The PDK used here is IHP SG13G2 with a modified .lib file: the timing, capacitance and power values were changed, while the .lef, .gds and wire RC files are unchanged. All results below are for the modified .lib, and differ from what the original PDK gives.

## src/rtl/instr_fetch.sv

```systemverilog
// Instruction fetch stage: issues PC fetches over a req/gnt memory channel, tags the
// in-order responses with their fetch address and buffers them for decode.
module instr_fetch #(
  parameter int ADDR_W = 16,
  parameter int DATA_W = 16,
  parameter int DEPTH  = 2
) (
  input  logic              clk,
  input  logic              rst_n,
  input  logic [ADDR_W-1:0] pc_in,
  input  logic              pc_valid,
  output logic              pc_ready,
  input  logic              flush,
  output logic              imem_req,
  output logic [ADDR_W-1:0] imem_addr,
  input  logic              imem_gnt,
  input  logic              imem_rvalid,
  input  logic [DATA_W-1:0] imem_rdata,
  output logic              if_valid,
  input  logic              if_ready,
  output logic [DATA_W-1:0] if_instr,
  output logic [ADDR_W-1:0] if_pc
);

  localparam int CNT_W = $clog2(DEPTH + 1);
  localparam int PTR_W = (DEPTH > 1) ? $clog2(DEPTH) : 1;

  logic [CNT_W-1:0]  count;
  logic [CNT_W-1:0]  outst;
  logic [CNT_W-1:0]  drop;
  logic              active;
  logic [PTR_W-1:0]  buf_wptr;
  logic [PTR_W-1:0]  buf_rptr;
  logic [PTR_W-1:0]  tag_wptr;
  logic [PTR_W-1:0]  tag_rptr;
  logic [DATA_W-1:0] buf_instr [DEPTH];
  logic [ADDR_W-1:0] buf_pc    [DEPTH];
  logic [ADDR_W-1:0] tag_mem   [DEPTH];

  logic [CNT_W:0]    occupancy;
  logic              credit_ok;
  logic              grant;
  logic              resp;
  logic              keep;
  logic              pop;

  function automatic logic [PTR_W-1:0] next_ptr(input logic [PTR_W-1:0] p);
    if (p == PTR_W'(DEPTH - 1)) begin
      return '0;
    end
    return p + PTR_W'(1);
  endfunction

  // Credit covers both buffered words and words still owed by memory, so the buffer
  // can always absorb every response that is not being dropped.
  assign occupancy = {1'b0, outst} + {1'b0, count};
  assign credit_ok = occupancy < (CNT_W + 1)'(DEPTH);
  assign imem_req  = active & pc_valid & credit_ok & ~flush;
  assign imem_addr = pc_in;
  assign grant     = imem_req & imem_gnt;
  assign pc_ready  = grant;

  assign resp      = imem_rvalid & (outst != '0);
  assign keep      = resp & (drop == '0) & ~flush;
  assign pop       = (count != '0) & if_ready & ~flush;

  assign if_valid  = (count != '0);
  assign if_instr  = buf_instr[buf_rptr];
  assign if_pc     = buf_pc[buf_rptr];

  always_ff @(posedge clk or negedge rst_n) begin
    if (!rst_n) begin
      active   <= 1'b0;
      count    <= '0;
      outst    <= '0;
      drop     <= '0;
      buf_wptr <= '0;
      buf_rptr <= '0;
      tag_wptr <= '0;
      tag_rptr <= '0;
      for (int i = 0; i < DEPTH; i++) begin
        buf_instr[i] <= '0;
        buf_pc[i]    <= '0;
        tag_mem[i]   <= '0;
      end
    end else begin
      active <= 1'b1;
      outst  <= outst + CNT_W'(grant) - CNT_W'(resp);
      if (flush) begin
        // Every outstanding response becomes a drop; earlier drops are already part of
        // outst, so they are not added again.
        drop     <= outst - CNT_W'(resp);
        count    <= '0;
        buf_wptr <= '0;
        buf_rptr <= '0;
        tag_wptr <= '0;
        tag_rptr <= '0;
      end else begin
        if (resp && (drop != '0)) begin
          drop <= drop - CNT_W'(1);
        end
        if (grant) begin
          tag_mem[tag_wptr] <= pc_in;
          tag_wptr          <= next_ptr(tag_wptr);
        end
        if (keep) begin
          buf_instr[buf_wptr] <= imem_rdata;
          buf_pc[buf_wptr]    <= tag_mem[tag_rptr];
          buf_wptr            <= next_ptr(buf_wptr);
          tag_rptr            <= next_ptr(tag_rptr);
        end
        if (pop) begin
          buf_rptr <= next_ptr(buf_rptr);
        end
        count <= count + CNT_W'(keep) - CNT_W'(pop);
      end
    end
  end

endmodule

```

## config.mk

```make
export PLATFORM = ihp-sg13g2
export DESIGN_NAME = instr_fetch
export DESIGN_NICKNAME = d
export VERILOG_FILES = /design/src/rtl/instr_fetch.sv
export SDC_FILE = /design/constraint.sdc
export NUM_CORES = 1
export LEC_CHECK = 0
export BUFFER_PORTS_ARGS = -buffer_cell sg13g2_buf_4
export CORE_UTILIZATION = 56
export DETAILED_ROUTE_END_ITERATION = 6
export LIB_FILES = /design/modified/sg13g2_stdcell_typ_1p20V_25C.lib
export PLACE_DENSITY = 0.82
export SLEW_MARGIN = 20
export SYNTH_ARGS = -nofsm -noshare
export SYNTH_HDL_FRONTEND = slang
export SYNTH_SLANG_ARGS = --single-unit
export TNS_END_PERCENT = 100
```

## constraint.sdc

```tcl
create_clock -name clk -period 1.9 [get_ports clk]
set_input_delay 0.38 -clock clk [delete_from_list [all_inputs] [get_ports clk]]
set_output_delay 0.38 -clock clk [all_outputs]
set_load 0.005 [all_outputs]
```

## ihp-sg13g2_excerpts/config.mk

```make
# From ihp-sg13g2/config.mk (excerpt)
# A value set with ?= is a default, which the design's own settings replace.
export DONT_USE_CELLS += \
sg13g2_lgcp_1 \
sg13g2_sighold \
sg13g2_slgcp_1 \
sg13g2_dfrbp_2
export IO_PLACER_V ?= Metal2
export IO_PLACER_H ?= Metal3
export CORE_MARGIN ?= 17.5
export PLACE_DENSITY ?= 0.65
export MIN_ROUTING_LAYER    ?= Metal2
export MAX_ROUTING_LAYER    ?= Metal5
```

## ihp-sg13g2_excerpts/tech.lef

```lef
# From ihp-sg13g2/lef/sg13g2_tech.lef (excerpt)
LAYER Metal2
  TYPE ROUTING ;
  DIRECTION VERTICAL ;
  PITCH 0.48 ;
  WIDTH 0.20 ;
END Metal2
LAYER Metal3
  TYPE ROUTING ;
  DIRECTION HORIZONTAL ;
  PITCH 0.42 ;
  WIDTH 0.20 ;
END Metal3
LAYER Metal4
  TYPE ROUTING ;
  DIRECTION VERTICAL ;
  PITCH 0.48 ;
  WIDTH 0.20 ;
END Metal4
LAYER Metal5
  TYPE ROUTING ;
  DIRECTION HORIZONTAL ;
  PITCH 0.42 ;
  WIDTH 0.20 ;
END Metal5
# From ihp-sg13g2/lef/sg13g2_stdcell.lef (excerpt)
SITE CoreSite
  CLASS CORE ;
  SIZE 0.48 BY 3.78 ;
END CoreSite
```

## ihp-sg13g2_excerpts/setRC.tcl

```tcl
# From ihp-sg13g2/setRC.tcl (excerpt)
# Resistance in kohm and capacitance in pF, per um of wire. Final timing uses extracted values instead.
set_layer_rc -layer Metal2 -resistance 2.53519E-03 -capacitance 1.69121E-04
set_layer_rc -layer Metal3 -resistance 1.54329E-03 -capacitance 1.82832E-04
set_layer_rc -layer Metal4 -resistance 6.31424E-04 -capacitance 1.66454E-04
set_layer_rc -layer Metal5 -resistance 6.84051E-04 -capacitance 8.57431E-05
set_wire_rc -signal -resistance 2.07259E-03 -capacitance 1.73072E-04
set_wire_rc -clock -resistance 2.48603E-03 -capacitance 1.44812E-04
```

## ihp-sg13g2_excerpts/modified/cells.lib

```liberty
/* modified .lib (not the original values) */
/* An excerpt, not the whole library; the values are the modified ones that the flow read. Cells:
   for some kinds of gate, the type with the most instances after synthesis of run 1. It also covers
   part of the worst setup path after layout of run 1. Delay tables are given for some arcs of that
   path, cut to the rows and columns near its slews and loads. Further tables are examples, with
   their first few index points only. Other cells, attributes and tables are omitted. */
/* /design/modified/sg13g2_stdcell_typ_1p20V_25C.lib (modified) */
library (sg13g2_stdcell_typ_1p20V_25C) {
  delay_model : table_lookup;
  capacitive_load_unit (1,pf);
  leakage_power_unit : "1pW";
  time_unit : "1ns";
  voltage_unit : "1V";
  nom_voltage : 1.2;
  power_lut_template (POWER_7x7ds1) {
    variable_1 : input_transition_time;
    variable_2 : total_output_net_capacitance;
  }
  lu_table_template (TIMING_DELAY_7x7ds1) {
    variable_1 : input_net_transition;
    variable_2 : total_output_net_capacitance;
  }
  power_lut_template (passive_POWER_7x1ds1) {
    variable_1 : input_transition_time;
  }
  cell (sg13g2_a21oi_1) {
    area : 9.072;
    cell_leakage_power : 210.638;
    pin (Y) {
      direction : "output";
      function : "!((A1*A2)+B1)";
      timing () {
        related_pin : "A1";
        timing_sense : negative_unate;
        timing_type : combinational;
        cell_rise (TIMING_DELAY_7x7ds1) {
          index_1 ("0.0186, 0.0966");
          index_2 ("0.001, 0.0234");
          values ( \
            "0.0394046, 0.150111", \
            "0.0610242, 0.177376" \
          );
        }
      }
    }
    pin (A1) {
      direction : "input";
      capacitance : 0.00253169;
      rise_capacitance : 0.00250817;
      fall_capacitance : 0.00255521;
    }
    pin (A2) {
      direction : "input";
      capacitance : 0.00256157;
      rise_capacitance : 0.00260049;
      fall_capacitance : 0.00252265;
    }
    pin (B1) {
      direction : "input";
      capacitance : 0.00241776;
      rise_capacitance : 0.00247699;
      fall_capacitance : 0.00235854;
    }
  }
  cell (sg13g2_and3_1) {
    area : 12.7008;
    cell_leakage_power : 299.19;
    pin (X) {
      direction : "output";
      function : "(A*B*C)";
      timing () {
        related_pin : "A";
        timing_sense : positive_unate;
        timing_type : combinational;
        cell_rise (TIMING_DELAY_7x7ds1) {
          index_1 ("0.0186, 0.0966, 0.174");
          index_2 ("0.001, 0.0234");
          values ( \
            "0.0916984, 0.168818", \
            "0.124134, 0.201774", \
            "0.147746, 0.226952" \
          );
        }
      }
    }
    pin (A) {
      direction : "input";
      capacitance : 0.00263715;
      rise_capacitance : 0.00262974;
      fall_capacitance : 0.00264454;
    }
    pin (B) {
      direction : "input";
      capacitance : 0.00261499;
      rise_capacitance : 0.00265879;
      fall_capacitance : 0.00257118;
    }
    pin (C) {
      direction : "input";
      capacitance : 0.00262338;
      rise_capacitance : 0.00267967;
      fall_capacitance : 0.00256708;
    }
  }
  cell (sg13g2_buf_1) {
    area : 7.2576;
    cell_leakage_power : 148.928;
    pin (X) {
      direction : "output";
      function : "A";
      internal_power () {
        related_pin : "A";
        rise_power (POWER_7x7ds1) {
          index_1 ("0.0186, 0.0966, 0.174");
          index_2 ("0.001, 0.0234, 0.039");
          values ( \
            "0.0108003, 0.0115752, 0.0115553", \
            "0.0102874, 0.0109225, 0.0110677", \
            "0.0103592, 0.0108251, 0.0108414" \
          );
        }
      }
    }
    pin (A) {
      direction : "input";
      capacitance : 0.00185598;
      rise_capacitance : 0.00188004;
      fall_capacitance : 0.00183192;
    }
  }
  cell (sg13g2_buf_2) {
    area : 9.072;
    pin (X) {
      direction : "output";
      function : "A";
      timing () {
        related_pin : "A";
        timing_sense : positive_unate;
        timing_type : combinational;
        cell_rise (TIMING_DELAY_7x7ds1) {
          index_1 ("0.0966, 0.174, 0.3294");
          index_2 ("0.001, 0.0468, 0.078");
          values ( \
            "0.113145, 0.199315, 0.252212", \
            "0.142457, 0.230419, 0.283398", \
            "0.184878, 0.277958, 0.330073" \
          );
        }
      }
    }
    pin (A) {
      direction : "input";
      capacitance : 0.00214779;
      rise_capacitance : 0.00218366;
      fall_capacitance : 0.00211193;
    }
  }
  cell (sg13g2_buf_4) {
    area : 14.5152;
    pin (X) {
      direction : "output";
      function : "A";
      timing () {
        related_pin : "A";
        timing_sense : positive_unate;
        timing_type : combinational;
        cell_rise (TIMING_DELAY_7x7ds1) {
          index_1 ("0.0186, 0.0966");
          index_2 ("0.001, 0.0936");
          values ( \
            "0.0857439, 0.177231", \
            "0.1362, 0.229118" \
          );
        }
      }
    }
    pin (A) {
      direction : "input";
      capacitance : 0.00303576;
      rise_capacitance : 0.00316454;
      fall_capacitance : 0.00290699;
    }
  }
  cell (sg13g2_dfrbpq_1) {
    area : 48.9888;
    cell_leakage_power : 1000.61;
    pin (Q) {
      direction : "output";
      function : "IQ";
      timing () {
        related_pin : "CLK";
        timing_sense : non_unate;
        timing_type : rising_edge;
        cell_fall (TIMING_DELAY_7x7ds1) {
          index_1 ("0.0186, 0.0966");
          index_2 ("0.001, 0.0234");
          values ( \
            "0.209828, 0.2844", \
            "0.260976, 0.33572" \
          );
        }
      }
    }
    pin (CLK) {
      direction : "input";
      capacitance : 0.00290816;
      rise_capacitance : 0.00311782;
      fall_capacitance : 0.00266357;
      internal_power () {
        rise_power (passive_POWER_7x1ds1) {
          index_1 ("0.0186, 0.0966, 0.174");
          values ( \
            "0.0206575, 0.0199351, 0.0199845" \
          );
        }
      }
    }
    pin (D) {
      direction : "input";
      capacitance : 0.0014906;
      rise_capacitance : 0.00148001;
      fall_capacitance : 0.00150121;
    }
    pin (RESET_B) {
      direction : "input";
      capacitance : 0.00534099;
      rise_capacitance : 0.00535142;
      fall_capacitance : 0.0053323;
    }
    ff (IQ,IQN) {
      clear : "RESET_B'";
      clocked_on : "CLK";
      next_state : "D";
    }
  }
  cell (sg13g2_inv_1) {
    area : 5.4432;
    cell_leakage_power : 82.5342;
    pin (Y) {
      direction : "output";
      function : "!(A)";
      timing () {
        related_pin : "A";
        timing_sense : negative_unate;
        timing_type : combinational;
        cell_rise (TIMING_DELAY_7x7ds1) {
          index_1 ("0.0186, 0.0966, 0.174");
          index_2 ("0.001, 0.0234, 0.039");
          values ( \
            "0.0318753, 0.13159, 0.198612", \
            "0.0617418, 0.197437, 0.26713", \
            "0.0766619, 0.249597, 0.327417" \
          );
        }
      }
    }
    pin (A) {
      direction : "input";
      capacitance : 0.00266673;
      rise_capacitance : 0.00271486;
      fall_capacitance : 0.00261861;
    }
  }
  cell (sg13g2_mux2_1) {
    area : 18.144;
    cell_leakage_power : 302.997;
    pin (X) {
      direction : "output";
      function : "(!S*A0)+(S*A1)";
      timing () {
        related_pin : "A0";
        timing_sense : positive_unate;
        timing_type : combinational;
        cell_rise (TIMING_DELAY_7x7ds1) {
          index_1 ("0.0186, 0.0966, 0.174");
          index_2 ("0.001, 0.0234, 0.039");
          values ( \
            "0.0855388, 0.162, 0.210062", \
            "0.12399, 0.200812, 0.248977", \
            "0.150155, 0.227944, 0.276265" \
          );
        }
      }
      internal_power () {
        related_pin : "S";
        rise_power (POWER_7x7ds1) {
          index_1 ("0.0186, 0.0966");
          index_2 ("0.001, 0.0234, 0.039");
          values ( \
            "0.00880447, 0.00917365, 0.00920032", \
            "0.00871587, 0.00906633, 0.00912298" \
          );
        }
      }
    }
    pin (A0) {
      direction : "input";
      capacitance : 0.00214102;
      rise_capacitance : 0.00217372;
      fall_capacitance : 0.00210832;
    }
    pin (A1) {
      direction : "input";
      capacitance : 0.00222115;
      rise_capacitance : 0.00225371;
      fall_capacitance : 0.00218859;
    }
    pin (S) {
      direction : "input";
      capacitance : 0.00388874;
      rise_capacitance : 0.00392437;
      fall_capacitance : 0.0038531;
    }
  }
  cell (sg13g2_nand3b_1) {
    area : 12.7008;
    cell_leakage_power : 236.762;
    pin (Y) {
      direction : "output";
      function : "!(!A_N*B*C)";
      timing () {
        related_pin : "A_N";
        timing_sense : positive_unate;
        timing_type : combinational;
        cell_rise (TIMING_DELAY_7x7ds1) {
          index_1 ("0.0186, 0.0966");
          index_2 ("0.001, 0.0234");
          values ( \
            "0.0807146, 0.175665", \
            "0.12987, 0.225751" \
          );
        }
      }
    }
    pin (A_N) {
      direction : "input";
      capacitance : 0.00195585;
      rise_capacitance : 0.00198222;
      fall_capacitance : 0.00192948;
    }
    pin (B) {
      direction : "input";
      capacitance : 0.00261632;
      rise_capacitance : 0.00270934;
      fall_capacitance : 0.00252329;
    }
    pin (C) {
      direction : "input";
      capacitance : 0.00263106;
      rise_capacitance : 0.00273781;
      fall_capacitance : 0.00252431;
    }
  }
  cell (sg13g2_nor2_1) {
    area : 7.2576;
    cell_leakage_power : 85.4112;
    pin (Y) {
      direction : "output";
      function : "!(A+B)";
    }
    pin (A) {
      direction : "input";
      capacitance : 0.00282783;
      rise_capacitance : 0.00280133;
      fall_capacitance : 0.00285434;
    }
    pin (B) {
      direction : "input";
      capacitance : 0.00271473;
      rise_capacitance : 0.00278328;
      fall_capacitance : 0.00264617;
    }
  }
  cell (sg13g2_nor4_2) {
    area : 21.7728;
    pin (Y) {
      direction : "output";
      function : "!(A+B+C+D)";
      timing () {
        related_pin : "C";
        timing_sense : negative_unate;
        timing_type : combinational;
        cell_rise (TIMING_DELAY_7x7ds1) {
          index_1 ("0.0186, 0.0966");
          index_2 ("0.001, 0.0468");
          values ( \
            "0.0997237, 0.399492", \
            "0.12553, 0.427966" \
          );
        }
      }
    }
    pin (A) {
      direction : "input";
      capacitance : 0.00535576;
      rise_capacitance : 0.00529389;
      fall_capacitance : 0.00541762;
    }
    pin (B) {
      direction : "input";
      capacitance : 0.00531696;
      rise_capacitance : 0.00530082;
      fall_capacitance : 0.00533309;
    }
    pin (C) {
      direction : "input";
      capacitance : 0.00527502;
      rise_capacitance : 0.00530114;
      fall_capacitance : 0.00524889;
    }
    pin (D) {
      direction : "input";
      capacitance : 0.00514659;
      rise_capacitance : 0.00531837;
      fall_capacitance : 0.00497481;
    }
  }
  cell (sg13g2_o21ai_1) {
    area : 9.072;
    cell_leakage_power : 125.374;
    pin (Y) {
      direction : "output";
      function : "!((A1+A2)*B1)";
      timing () {
        related_pin : "A1";
        timing_sense : negative_unate;
        timing_type : combinational;
        cell_rise (TIMING_DELAY_7x7ds1) {
          index_1 ("0.0186, 0.0966, 0.174");
          index_2 ("0.001, 0.0234, 0.039");
          values ( \
            "0.0675099, 0.225863, 0.334294", \
            "0.0963018, 0.258592, 0.367309", \
            "0.115023, 0.286603, 0.395717" \
          );
        }
      }
    }
    pin (A1) {
      direction : "input";
      capacitance : 0.00252866;
      rise_capacitance : 0.00259813;
      fall_capacitance : 0.00245919;
    }
    pin (A2) {
      direction : "input";
      capacitance : 0.00250545;
      rise_capacitance : 0.00264566;
      fall_capacitance : 0.00236525;
    }
    pin (B1) {
      direction : "input";
      capacitance : 0.00240722;
      rise_capacitance : 0.00247472;
      fall_capacitance : 0.00233973;
    }
  }
  cell (sg13g2_or2_1) {
    area : 9.072;
    cell_leakage_power : 119.491;
    pin (X) {
      direction : "output";
      function : "(A+B)";
      timing () {
        related_pin : "B";
        timing_sense : positive_unate;
        timing_type : combinational;
        cell_fall (TIMING_DELAY_7x7ds1) {
          index_1 ("0.0966, 0.174, 0.3294");
          index_2 ("0.001, 0.0234, 0.039");
          values ( \
            "0.180505, 0.28094, 0.336297", \
            "0.215187, 0.31794, 0.373654", \
            "0.265779, 0.373152, 0.429203" \
          );
        }
      }
    }
    pin (A) {
      direction : "input";
      capacitance : 0.00185156;
      rise_capacitance : 0.00184448;
      fall_capacitance : 0.00185864;
    }
    pin (B) {
      direction : "input";
      capacitance : 0.00172284;
      rise_capacitance : 0.00176172;
      fall_capacitance : 0.00168395;
    }
  }
  cell (sg13g2_tiehi) {
    area : 7.2576;
    cell_leakage_power : 70.26;
    pin (L_HI) {
      direction : "output";
      function : "1";
    }
  }
  cell (sg13g2_xnor2_1) {
    area : 14.5152;
    cell_leakage_power : 344.738;
    pin (Y) {
      direction : "output";
      function : "!(A^B)";
      timing () {
        related_pin : "A";
        timing_sense : non_unate;
        timing_type : combinational;
        cell_rise (TIMING_DELAY_7x7ds1) {
          index_1 ("0.0186, 0.0966, 0.174");
          index_2 ("0.001, 0.0234, 0.039");
          values ( \
            "0.0739787, 0.253524, 0.375832", \
            "0.111435, 0.297273, 0.420075", \
            "0.134704, 0.335059, 0.458922" \
          );
        }
      }
    }
    pin (A) {
      direction : "input";
      capacitance : 0.00545314;
      rise_capacitance : 0.00548533;
      fall_capacitance : 0.00542094;
    }
    pin (B) {
      direction : "input";
      capacitance : 0.00493566;
      rise_capacitance : 0.00495632;
      fall_capacitance : 0.004915;
    }
  }
}
```

The following results are with the modified .lib, not the original.
# After elaboration in Yosys (flattened, before gate mapping)
# Cells that the tools add are included.
# word_totals
elab_cells,106
output_inout_bits,51
ff_bits,107
# classes
bitwise_logic,14
reduce_logical,13
muxes,47
n_lt_le_gt_ge,7
addsub,11
# op_table
cell,count
$mux W16,11
$bwmux W32,3
$demux W16 S1,2
$mux W1,28
$reduce_bool A2 Y1,7
$and A1 B1 Y1,9
$ge A2 B2 Y1 const B,4
$not A1 Y2,4
$mux W2,3
$sub A2 B1 Y2,3
$add A1 B1 Y1 const B,4
$add A2 B1 Y2,2
$lt A2 B1 Y1 const B,2
$reduce_and A2 Y1,2
$add A2 B2 Y3,1
$logic_and A1 B1 Y1,3
$lt A3 B2 Y1 const B,1
$logic_not A2 Y1,1
$sub A2 B1 Y2 const B,1
$not A1 Y1,1

# Longest topological paths before layout
# Gate-level depths: netlist of run 1.
# depth
depth_word,10
mapped_depth,6
depth_no_buf,4

# Worst setup path before layout of run 1
# No wires, ideal clock.
# synth_timing
path_kind,in2reg
startpoint,in flush
endpoint,reg buf_pc[16] in the netlist's numbering
arrival_time_ns,1.418
slack_ns,0.314
t_required_ns,1.733
path_stages,6
n_path_buf,3
setup_ns,0.167
cell_sequence,buf_2 > nor4_2 > nor2b_1 > buf_2 > buf_2 > mux2_1
# synth_between
elab_chain_len,3
# synth_rtl
element,line_no,rtl
from (decl),13,"input logic flush,"
$not A1 Y1 (no line) (*),--,
$and A1 B1 Y1,64,assign keep = resp & (drop == '0) & ~flush;
$reduce_and A2 Y1 (no line) (*),--,
"to (signal, indexed assignment)",108,buf_pc[buf_wptr] <= tag_mem[tag_rptr];
to (decl),37,logic [ADDR_W-1:0] buf_pc [DEPTH];
# Mark *: on every way between the ends. The rest lies on a longest branch, timed or not.
# A chain may end at the register's enable or synchronous reset.

# Worst setup path in the final report of run 1
# layout_timing
startpoint,reg count[1]
endpoint,out pc_ready
# layout_between
elab_chain_len,5
# layout_rtl
element,line_no,rtl
from (decl),28,logic [CNT_W-1:0] count;
from (signal assigned),115,count <= count + CNT_W'(keep) - CNT_W'(pop);
$add A2 B2 Y3,56,"assign occupancy = {1'b0, outst} + {1'b0, count};"
$lt A3 B2 Y1,57,assign credit_ok = occupancy < (CNT_W + 1)'(DEPTH);
$and A1 B1 Y1 (2 in a row),58,assign imem_req = active & pc_valid & credit_ok & ~flush;
$and A1 B1 Y1,60,assign grant = imem_req & imem_gnt;
to (decl),12,"output logic pc_ready,"
# Every way passes these cells.

# Use of the excerpt's cells after synthesis of run 1
# synth_cells_by_type
lib_cell,count,total_area_um2
mux2_1,139,2522.0
dfrbpq_1,107,5241.8
buf_1,25,181.4
nor2_1,9,65.3
buf_2,6,54.4
o21ai_1,6,54.4
inv_1,6,32.7
a21oi_1,4,36.3
nor4_2,2,43.5
xnor2_1,2,29.0
nand3b_1,2,25.4
or2_1,2,18.1
and3_1,1,12.7
tiehi,1,7.3
types not in the excerpt (12),30,386.4
all cells,342,8710.9

# Slew, load and delay along the final worst setup path of run 1
# Loads are pin plus wire capacitance. Wire resistance can move a delay away from a plain table lookup.
# layout_launch
path_kind,reg2out
launch_clock_arrival_ns,0.3880
# layout_arcs
lib_cell,arc,edges,wire_delay_in_ns,input_slew_ns,output_load_pF,cell_delay_ns,out_arrival_ns
dfrbpq_1,CLK->Q,rise->fall,0.0000,0.0446,0.0221,0.2969,0.6849
or2_1,B->X,fall->fall,0.0004,0.1026,0.0096,0.2216,0.9069
nor4_2,C->Y,fall->rise,0.0000,0.0716,0.0131,0.1971,1.1041
buf_2,A->X,rise->rise,0.0000,0.1918,0.0143,0.1730,1.2771
buf_4,A->X,rise->rise,0.0001,0.0553,0.0071,0.1156,1.3928
# layout_capture
arrival_time_ns,1.3928
t_required_ns,1.5200
slack_ns,0.1272

The following results are with the modified .lib, not the original.
==> results of run 1 <==
-- kinds of logic (layout without fill, tap and decap cells) --
family	Yosys count	after routing	share of synthesized area (%)
other	1	1	0.0833
buffers and inverters	39	165	3.62
flip-flops	107	107	60.2
multiplexers	145	145	30.3
XOR/XNOR	4	4	0.667
AO/OA/AOI/OAI	13	13	1.46
AND/OR/NAND/NOR	33	33	3.67
-- final timing paths --
kind	endpoint	slack (ns)
max	pc_ready	0.13
min	buf_instr[31]$_DFFE_PN0P_	0.22
max reg2reg	buf_pc[18]$_DFFE_PN0P_	0.26
min reg2reg	buf_instr[4]$_DFFE_PN0P_	0.41
max in group asynchronous	buf_pc[10]$_DFFE_PN0P_	1.02
min in group asynchronous	buf_pc[13]$_DFFE_PN0P_	0.27
-- worst max-delay path: stages (launching register included) --
cell	delay [ns]
dfrbpq_1	0.30
or2_1	0.22
nor4_2	0.20
buf_2	0.17
buf_4	0.12
-- report_power, final --
| group | switching, W | internal, W |
|---|---|---|
| Clock | 0.000506 | 0.00138 |
| Sequential | 0.000133 | 0.00682 |
| Combinational | 0.000295 | 0.000982 |
| Total | 0.000935 | 0.00919 |
-- layout make-up --
class                           count  area share, %
Sequential cell                   107           49.7
Multi-Input combinational cell    195           29.8
Timing Repair Buffer              137           15.7
Clock buffer                       22           4.40
Inverter                            6          0.309
Tie cell                            1         0.0688
-- what timing repair did --
item,4_1_cts,5_1_grt
hold buffers,0,0
setup buffers,0,1
pin swaps,0,1
setup endpoints to repair,1,1
gates resized for setup,1,1
-- state kept, by name, indices dropped and copies added (netlist names), 2 cells and up --
name       count
outst          2
buf_pc        32
drop           2
buf_instr     32
count          2
tag_mem       32
-- cells in the mapped netlist (all sizes together) --
library cell  count  area [um2]
nand2             4        36.3
nor4              2        43.5
a21o              2        25.4
and2              1        9.07
nand2b            2        18.1
nand3b            2        25.4
nor2              9        65.3
tiehi             1        7.26
buf              33         283
dfrbpq          107        5240
nor2b             5        45.4
inv               6        32.7
a22oi             1        10.8
nor3              3        27.2
o21ai             6        54.4
and3              1        12.7
or2               2        18.1
nand3             2        18.1
xor2              2        29.0
xnor2             2        29.0
mux2            145        2640
a21oi             4        36.3
-- layer usage --
metal   vias to the layer above  global-route usage, %
Metal1                     1528                      -
Metal2                     1306                   19.9
Metal3                       19                   11.5
Metal4                        0                 0.0888
Metal5                        -                      0
-- stage by stage --
| step | utilization (%) | hold slack (ns) | std cells |
|---|---|---|---|
| after global routing | 70.2 | 0.178 | 468 |
| after global placement | 67.0 | 0.379 | 445 |
| after CTS | 70.1 | 0.206 | 467 |
| after floorplan | - | 0.368 | 342 |
| after detailed placement | 67.0 | 0.391 | 445 |
| final | 70.2 | 0.218 | 468 |
==> run metrics, run 1 <==
run status complete, but fails checks; failing checks max-fanout violations; root buf cell buf_4; DR iter-0 viols ~110; Tightest Hold Check Type in -> reg; hold path depth 2; Avg Cell Area, Syn 25.5 um2; Metal2 wire length 7.74 mm; Setup Viol. Count Final 0; max-slew violation count 0; CTS Buf Count 17; Post-route DRC 0; core area 15000 um2; Max-slew headroom roughly 90%; DR WL Metal3 roughly 6.0 mm; antenna violations before repair 0; post-synthesis register bit count 107; Peak Freq about 0.56 GHz; Syn Inst Count around 340; Netlist Area Pre-Place 8710 um2; Reg clk slew, reported paths ~0.050 ns; DR vias about 2900; Taps Inserted 0; clock sink count between 100 and 150; register area 5240 um2; Metal4 wire len approximately 120 um; Chip Width about 160 um; crit end category output pin; Top Layer Used Metal4; fillcell total 630; die area 25500 um2; Post-Route WL about 14 mm; Static Leak 494 nW; commonest cells after routing, fill and taps aside mux2_1 (139), dfrbpq_1 (106), buf_4 (95); worst-margin pin slew around 0.3 ns; reg2reg start drop[0]$_DFFE_PN0P_; # H-tree levels 4; setup TNS 0 ns; detailed-router iteration count before antenna repair 4; final setup margin 0.127 ns; skew final 0.00254 ns; Worst VDD drop ~0.011 V; first-pass GRT wire length approximately 22 mm; Ports 90; design area roughly 11000 um2; Final period util slightly above 90%; Pwr per Cell Area between 900 and 1000 nW/um2; CTS tree done; area post-placement between 10000 and 15000 um2; Pwr Total ~0.010 W; Unique masters post-synth 26; commonest non-fill, non-tap cell in the layout mux2_1; diodes inserted 0; Detail Placement HPWL around 11 mm; area of the multi-input gates between 3000 and 4000 um2; CP Max Fanout 6; CP startpoint count[1]$_DFF_PN0_; R2R cell count 6; Avg WL per Cell between 20 and 30 um; Die H 160 um; pre-CTS WS about 0.14 ns; clk buf depth 2; Via density between 6 and 7; share of cells above drive strength 1 28.4%; max-fanout violation count 1; Ys Warns 1; worst skew pair latency 0.39 ns; starting density of the core 57.9%; Area Overhead vs Synth 21.2%; CP arrival between 1 and 1.5 ns; antenna viol nets, final 0; largest net degree at the start of global routing 17; IO buf count 89; Crit path required time 1.52 ns; Final nets between 500 and 600; global placement routability congestion around 0.49; max_cap viols 0; gr usage total around 7.6%; RSZ-0062 raised after global routing false; Final min period approximately 1.8 ns; critical path launch point type flip-flop; Fin. Hold Viols 0; Net Count, Synth 381; Crit Path Category reg -> out; global route overflow 0; sequential share of the synthesized area 60.2%; hold_sp imem_rdata[15]; row count 32; vias in the first global route roughly 3200
Power figures use the tool's default switching activity.
==> run 2: changes to the inputs <==
CORE_ASPECT_RATIO = 2   (was default)
TNS_END_PERCENT = 20   (was 100)
The following results are with the modified .lib, not the original.
==> run 2 against run 1 <==
The flow still finishes with violations (max-fanout violations). Flip-flop and latch count is the same. Clock skew up 0.0015 ns. Design area up 3.2%. Clock power increased by 67%. Global-route usage is 0.43 points higher. Register-to-register slack improved by 0.02 ns. Critical endpoint unchanged.
==> run metrics, run 2 (synthesis results as in run 1) <==
root buf cell buf_8 (was buf_4); area of the multi-input gates 3150 um2 (unchanged); PostCTS Resize Cnt 0 (was 1); max-slew violation count 0 (unchanged); Regs by FF count buf_instr (32), buf_pc (32), tag_mem (32) (unchanged); largest net degree at the start of global routing 17 (unchanged); final setup margin 0.133 ns (was 0.127 ns); setup TNS 0 ns (unchanged); CP Max Fanout 7 (was 6); Static Leak 499 nW (was 494 nW); Taps Inserted 0 (unchanged); max-fanout violation count 1 (unchanged); first-pass GRT wire length 22.9 mm (was 22.1 mm); share of cells above drive strength 1 27.0% (was 28.4%); Pwr per Cell Area 1050 nW/um2 (was 959 nW/um2); dpl cells 445 (unchanged); Reg clk slew, reported paths 0.04 ns (was 0.05 ns); Crit path required time 1.52 ns (about the same); Tightest Hold Check Type in -> reg (unchanged); detailed-router iteration count before antenna repair 4 (unchanged); Worst VDD drop 0.00553 V (was 0.0107 V); skew final 0.00406 ns (was 0.00254 ns); register area 5240 um2 (about the same); Avg WL per Cell 30.9 um (was 29.6 um); worst-margin pin slew 0.292 ns (was 0.305 ns); Area Overhead vs Synth 25.0% (was 21.2%); r2r setup slk 0.28 ns (was 0.26 ns); die area 26000 um2 (was 25500 um2); # H-tree levels 4 (unchanged); RSZ-0062 raised after global routing false (unchanged); critical path launch point type flip-flop (unchanged); fillcell total 630 (unchanged); gr usage total 8.04% (was 7.61%); antenna viol nets, final 0 (unchanged); Chip Width 123 um (was 160 um); Post-Layout Cell Count 467 (was 468); Setup Viol. Count Final 0 (unchanged); run status complete, but fails checks (unchanged); diodes inserted 0 (unchanged); Ports 90 (unchanged); Peak Freq 0.566 GHz (was 0.564 GHz); starting density of the core 57.0% (was 57.9%); global route overflow 0 (unchanged); failing checks max-fanout violations (unchanged); pre-CTS WS 0.164 ns (was 0.144 ns); max_cap viols 0 (unchanged); antenna violations before repair 0 (unchanged); worst skew pair latency 0.33 ns (was 0.39 ns); Final nets 503 (was 504); Max-slew headroom 88.4% (was 87.8%); Final min period 1.77 ns (about the same); CTS tree done (unchanged); commonest cells after routing, fill and taps aside mux2_1 (139), dfrbpq_1 (107), buf_4 (94) (was mux2_1 (139), dfrbpq_1 (106), buf_4 (95)); Die H 211 um (was 160 um); Post-CTS Setup Inserts 0 (unchanged); vias in the first global route 3215 (was 3224); row count 46 (was 32); commonest non-fill, non-tap cell in the layout mux2_1 (unchanged); Fin. Hold Viols 0 (unchanged); Detail Placement HPWL 11.5 mm (was 10.9 mm); Final period util 93.0% (was 93.3%); DR vias 2895 (was 2853); Post-Route WL 14.4 mm (was 13.8 mm); CTS Buf Count 17 (unchanged); CP arrival 1.39 ns (about the same); Post-route DRC 0 (unchanged); Via density 6.20 (was 6.10); clock sink count 107 (unchanged); crit end category output pin (unchanged); clk buf depth 2 (unchanged); global placement routability congestion 0.531 (was 0.492); DR iter-0 viols 112 (was 113); Post-CTS Hold Fix Bufs 0 (unchanged); IO buf count 89 (unchanged); core area 15300 um2 (was 15000 um2); Crit Path Category reg -> out (unchanged)
[run 2: cell types whose count changed in the layout (fill, tap and decap cells not counted), sizes merged]
cell,before,now
buf,159,158
[run 2: worst max-delay path: stages (launching register included)]
cell	delay, ns
dfrbpq_1	0.31
or2_1	0.26
nor4_2	0.20
buf_1	0.15
buf_4	0.12
[run 2: path summary, 6_finish.rpt]
path                                      startpoint                   endpoint  cells past startpoint
hold / removal                        imem_rdata[14]  buf_instr[30]$_DFFE_PN0P_                      2
hold reg to reg            buf_instr[18]$_DFFE_PN0P_  buf_instr[18]$_DFFE_PN0P_                      1
min in group asynchronous                      rst_n    tag_mem[11]$_DFFE_PN0P_                      2
setup / recovery                  outst[1]$_DFF_PN0_                   pc_ready                      4
setup reg to reg                  outst[1]$_DFF_PN0_    tag_mem[25]$_DFFE_PN0P_                      5
max in group asynchronous                      rst_n     tag_mem[7]$_DFFE_PN0P_                      3
[run 2: power breakdown]
part	switching, W	internal, W	total (W)
Combinational	0.000303	0.000982	0.00129
Clock	0.000586	0.00256	0.00315
Sequential	0.000127	0.00684	0.00696
[run 2: area by class of cell]
class                   count  area share [%]
flip-flops and latches    107            48.1
multi-input cells         195            28.9
inverters                   6           0.300
clock buffers              22            7.55
tie cells                   1          0.0666
repair buffers            136            15.1
[run 2: metal layers]
metal	wire length [um]	vias to the layer above	track usage, %
Metal1	-	1538	-
Metal4	198	0	0
Metal2	8550	1322	22.8
Metal5	0	-	0
Metal3	5690	35	10.9
[run 2: stage by stage]
stage	power [W]	cell area [um2]	utilization [%]	hold slack (ns)
final	0.0114	10900	71.3	0.275
after CTS	0.0115	10900	71.3	0.258
after global routing	0.0116	10900	71.3	0.237
after floorplan	0.00748	8710	-	0.368
after global placement	0.00829	10100	65.9	0.379
after detailed placement	0.00833	10100	65.9	0.390
==> run 3: changes to the inputs <==
CORE_UTILIZATION = 45   (was 56)
PLACE_DENSITY = 0.68   (was 0.82)
The following results are with the modified .lib, not the original.
==> run 3 against run 2 <==
The flow still finishes with violations (max-fanout violations). Sequential power barely moved. Routed wire length fell by 0.13%. Die area rose by 19%. Worst setup slack got worse by 0.033 ns. Cell count fell by 0.64%. Power barely moved. Maximum frequency fell by 1.9%. Combinational power barely moved. Largest power group unchanged. Flip-flop and latch count did not move. Count of clock-buffer cells in the layout did not move. Clock skew barely moved. Worst hold slack got worse by 0.0057 ns.
==> run metrics, run 3 (synthesis results as in run 1) <==
Worst VDD drop 0.00809 V (was 0.00553 V); Taps Inserted 0 (unchanged); Die H 232 um (was 211 um); Final period util 94.8% (was 93.0%); Detail Placement HPWL 11.3 mm (was 11.5 mm); core area 18900 um2 (was 15300 um2); antenna violations before repair 0 (unchanged); CTS Buf Count 17 (unchanged); failing checks max-fanout violations (unchanged); die area 30900 um2 (was 26000 um2); crit path cell chain or2_1, nor4_2, buf_8, buf_4 (was or2_1, nor4_2, buf_1, buf_4); clock sink count 107 (unchanged); Static Leak 764 nW (was 499 nW); Area Overhead vs Synth 25.0% (about the same); DR iter-0 viols 164 (was 112); largest net degree at the start of global routing 17 (unchanged); Fin. Hold Viols 0 (unchanged); Crit Path Category reg -> out (unchanged); global route overflow 0 (unchanged); # H-tree levels 4 (unchanged); root buf cell buf_8 (unchanged); largest stage delay on the critical path 0.31 ns (about the same); gr usage total 6.73% (was 8.04%); Chip Width 133 um (was 123 um); R2R cell count 5 (unchanged); diodes inserted 0 (unchanged); antenna viol nets, final 0 (unchanged); Crit-path slowest cell dfrbpq_1 (unchanged); IO buf count 89 (unchanged); setup TNS 0 ns (unchanged); CP arrival 1.42 ns (was 1.39 ns); Pwr per Cell Area 1050 nW/um2 (about the same); Post-Route WL 14.4 mm (about the same); fin util 57.7% (was 71.3%); Setup Viol. Count Final 0 (unchanged); detailed-router iteration count before antenna repair 4 (unchanged); RSZ-0062 raised after global routing false (unchanged); Regs by FF count buf_instr (32), buf_pc (32), tag_mem (32) (unchanged); Reg clk slew, reported paths 0.04 ns (about the same); row count 51 (was 46); CP Max Fanout 7 (unchanged); critical path launch point type flip-flop (unchanged); share of cells above drive strength 1 27.8% (was 27.0%); Avg WL per Cell 31.1 um (was 30.9 um); Tightest Hold Check Type in -> reg (unchanged); dpl cells 442 (was 445); max-slew violation count 0 (unchanged); hold path depth 2 (unchanged); worst-margin pin slew 0.328 ns (was 0.292 ns); Post-CTS Setup Inserts 0 (unchanged); Via density 6.21 (was 6.20); Crit path required time 1.52 ns (about the same); Final nets 500 (was 503); Post-Layout Cell Count 464 (was 467); starting density of the core 46.1% (was 57.0%); run status complete, but fails checks (unchanged); fillcell total 946 (was 630); Max-slew headroom 86.9% (was 88.4%); vias in the first global route 3273 (was 3215); commonest non-fill, non-tap cell in the layout mux2_1 (unchanged); skew final 0.00406 ns (about the same); worst skew pair latency 0.34 ns (was 0.33 ns); Post-CTS Hold Fix Bufs 0 (unchanged); first-pass GRT wire length 22.7 mm (was 22.9 mm); CTS tree done (unchanged); DR vias 2882 (was 2895); max_cap viols 0 (unchanged); clk buf depth 2 (unchanged); Peak Freq 0.555 GHz (was 0.566 GHz); commonest cells after routing, fill and taps aside mux2_1 (139), dfrbpq_1 (106), buf_4 (94) (was mux2_1 (139), dfrbpq_1 (107), buf_4 (94)); global placement routability congestion 0.525 (was 0.531); crit end category output pin (unchanged); Final min period 1.80 ns (was 1.77 ns); Post-route DRC 0 (unchanged); max-fanout violation count 1 (unchanged); Ports 90 (unchanged)
## run 3: cell count changes in the layout (fill, tap and decap cells not counted), sizes merged
cell and change:
buf -3
## run 3: area by class of cell
| class | count | area, um2 | area share (%) |
|---|---|---|---|
| sequential | 107 | 5240 | 48.2 |
| multi-input combinational | 195 | 3150 | 28.9 |
| timing repair buffer | 133 | 1640 | 15.0 |
| clock buffer | 22 | 822 | 7.55 |
| inverter | 6 | 32.7 | 0.300 |
| tie | 1 | 7.26 | 0.0666 |
## run 3: worst paths after layout
check	start	to	slack (ns)
worst max-delay path	outst[1]$_DFF_PN0_	pc_ready	0.1
worst min-delay path	imem_rdata[14]	buf_instr[14]$_DFFE_PN0P_	0.27
worst max register to register	outst[1]$_DFF_PN0_	tag_mem[28]$_DFFE_PN0P_	0.19
worst min register to register	buf_instr[11]$_DFFE_PN0P_	buf_instr[11]$_DFFE_PN0P_	0.40
max in group asynchronous	rst_n	buf_pc[3]$_DFFE_PN0P_	0.86
min in group asynchronous	rst_n	buf_rptr$_DFFE_PN0P_	0.31
## run 3: critical path, delay by kind of cell (launching register included)
family	cells	cell delay, ns
buffers and inverters	2	0.28
flip-flops	1	0.31
AND/OR/NAND/NOR	2	0.48
## run 3: stage by stage
stage | area [um2] | total power, W | hold WS, ns | setup WS [ns]
floorplan | 8710 | 0.00748 | 0.368 | 0.314
finish | 10900 | 0.0114 | 0.269 | 0.0992
detailed placement | 10100 | 0.00832 | 0.393 | 0.119
global placement | 10100 | 0.00829 | 0.391 | 0.153
CTS | 10900 | 0.0115 | 0.246 | 0.00951
global route | 10900 | 0.0116 | 0.235 | 0.00709
## run 3: power by group
| group | internal, W | switching (W) | total [W] |
|---|---|---|---|
| sequential | 0.00684 | 0.000129 | 0.00697 |
| clock | 0.00256 | 0.000603 | 0.00317 |
| combinational | 0.000983 | 0.000288 | 0.00127 |
## run 3: metal layers
layer,wire [um],track usage (%),up-vias
Metal4,313,0.207,0
Metal3,6440,10.5,35
Metal2,7670,16.9,1326
Metal1,-,-,1521
Metal5,0,0,-
## run 3: repair_timing
action | in CTS | in global routing
gates resized for setup | 1 | 3
endpoints found under the setup margin | 1 | 10
pin swaps | 0 | 1
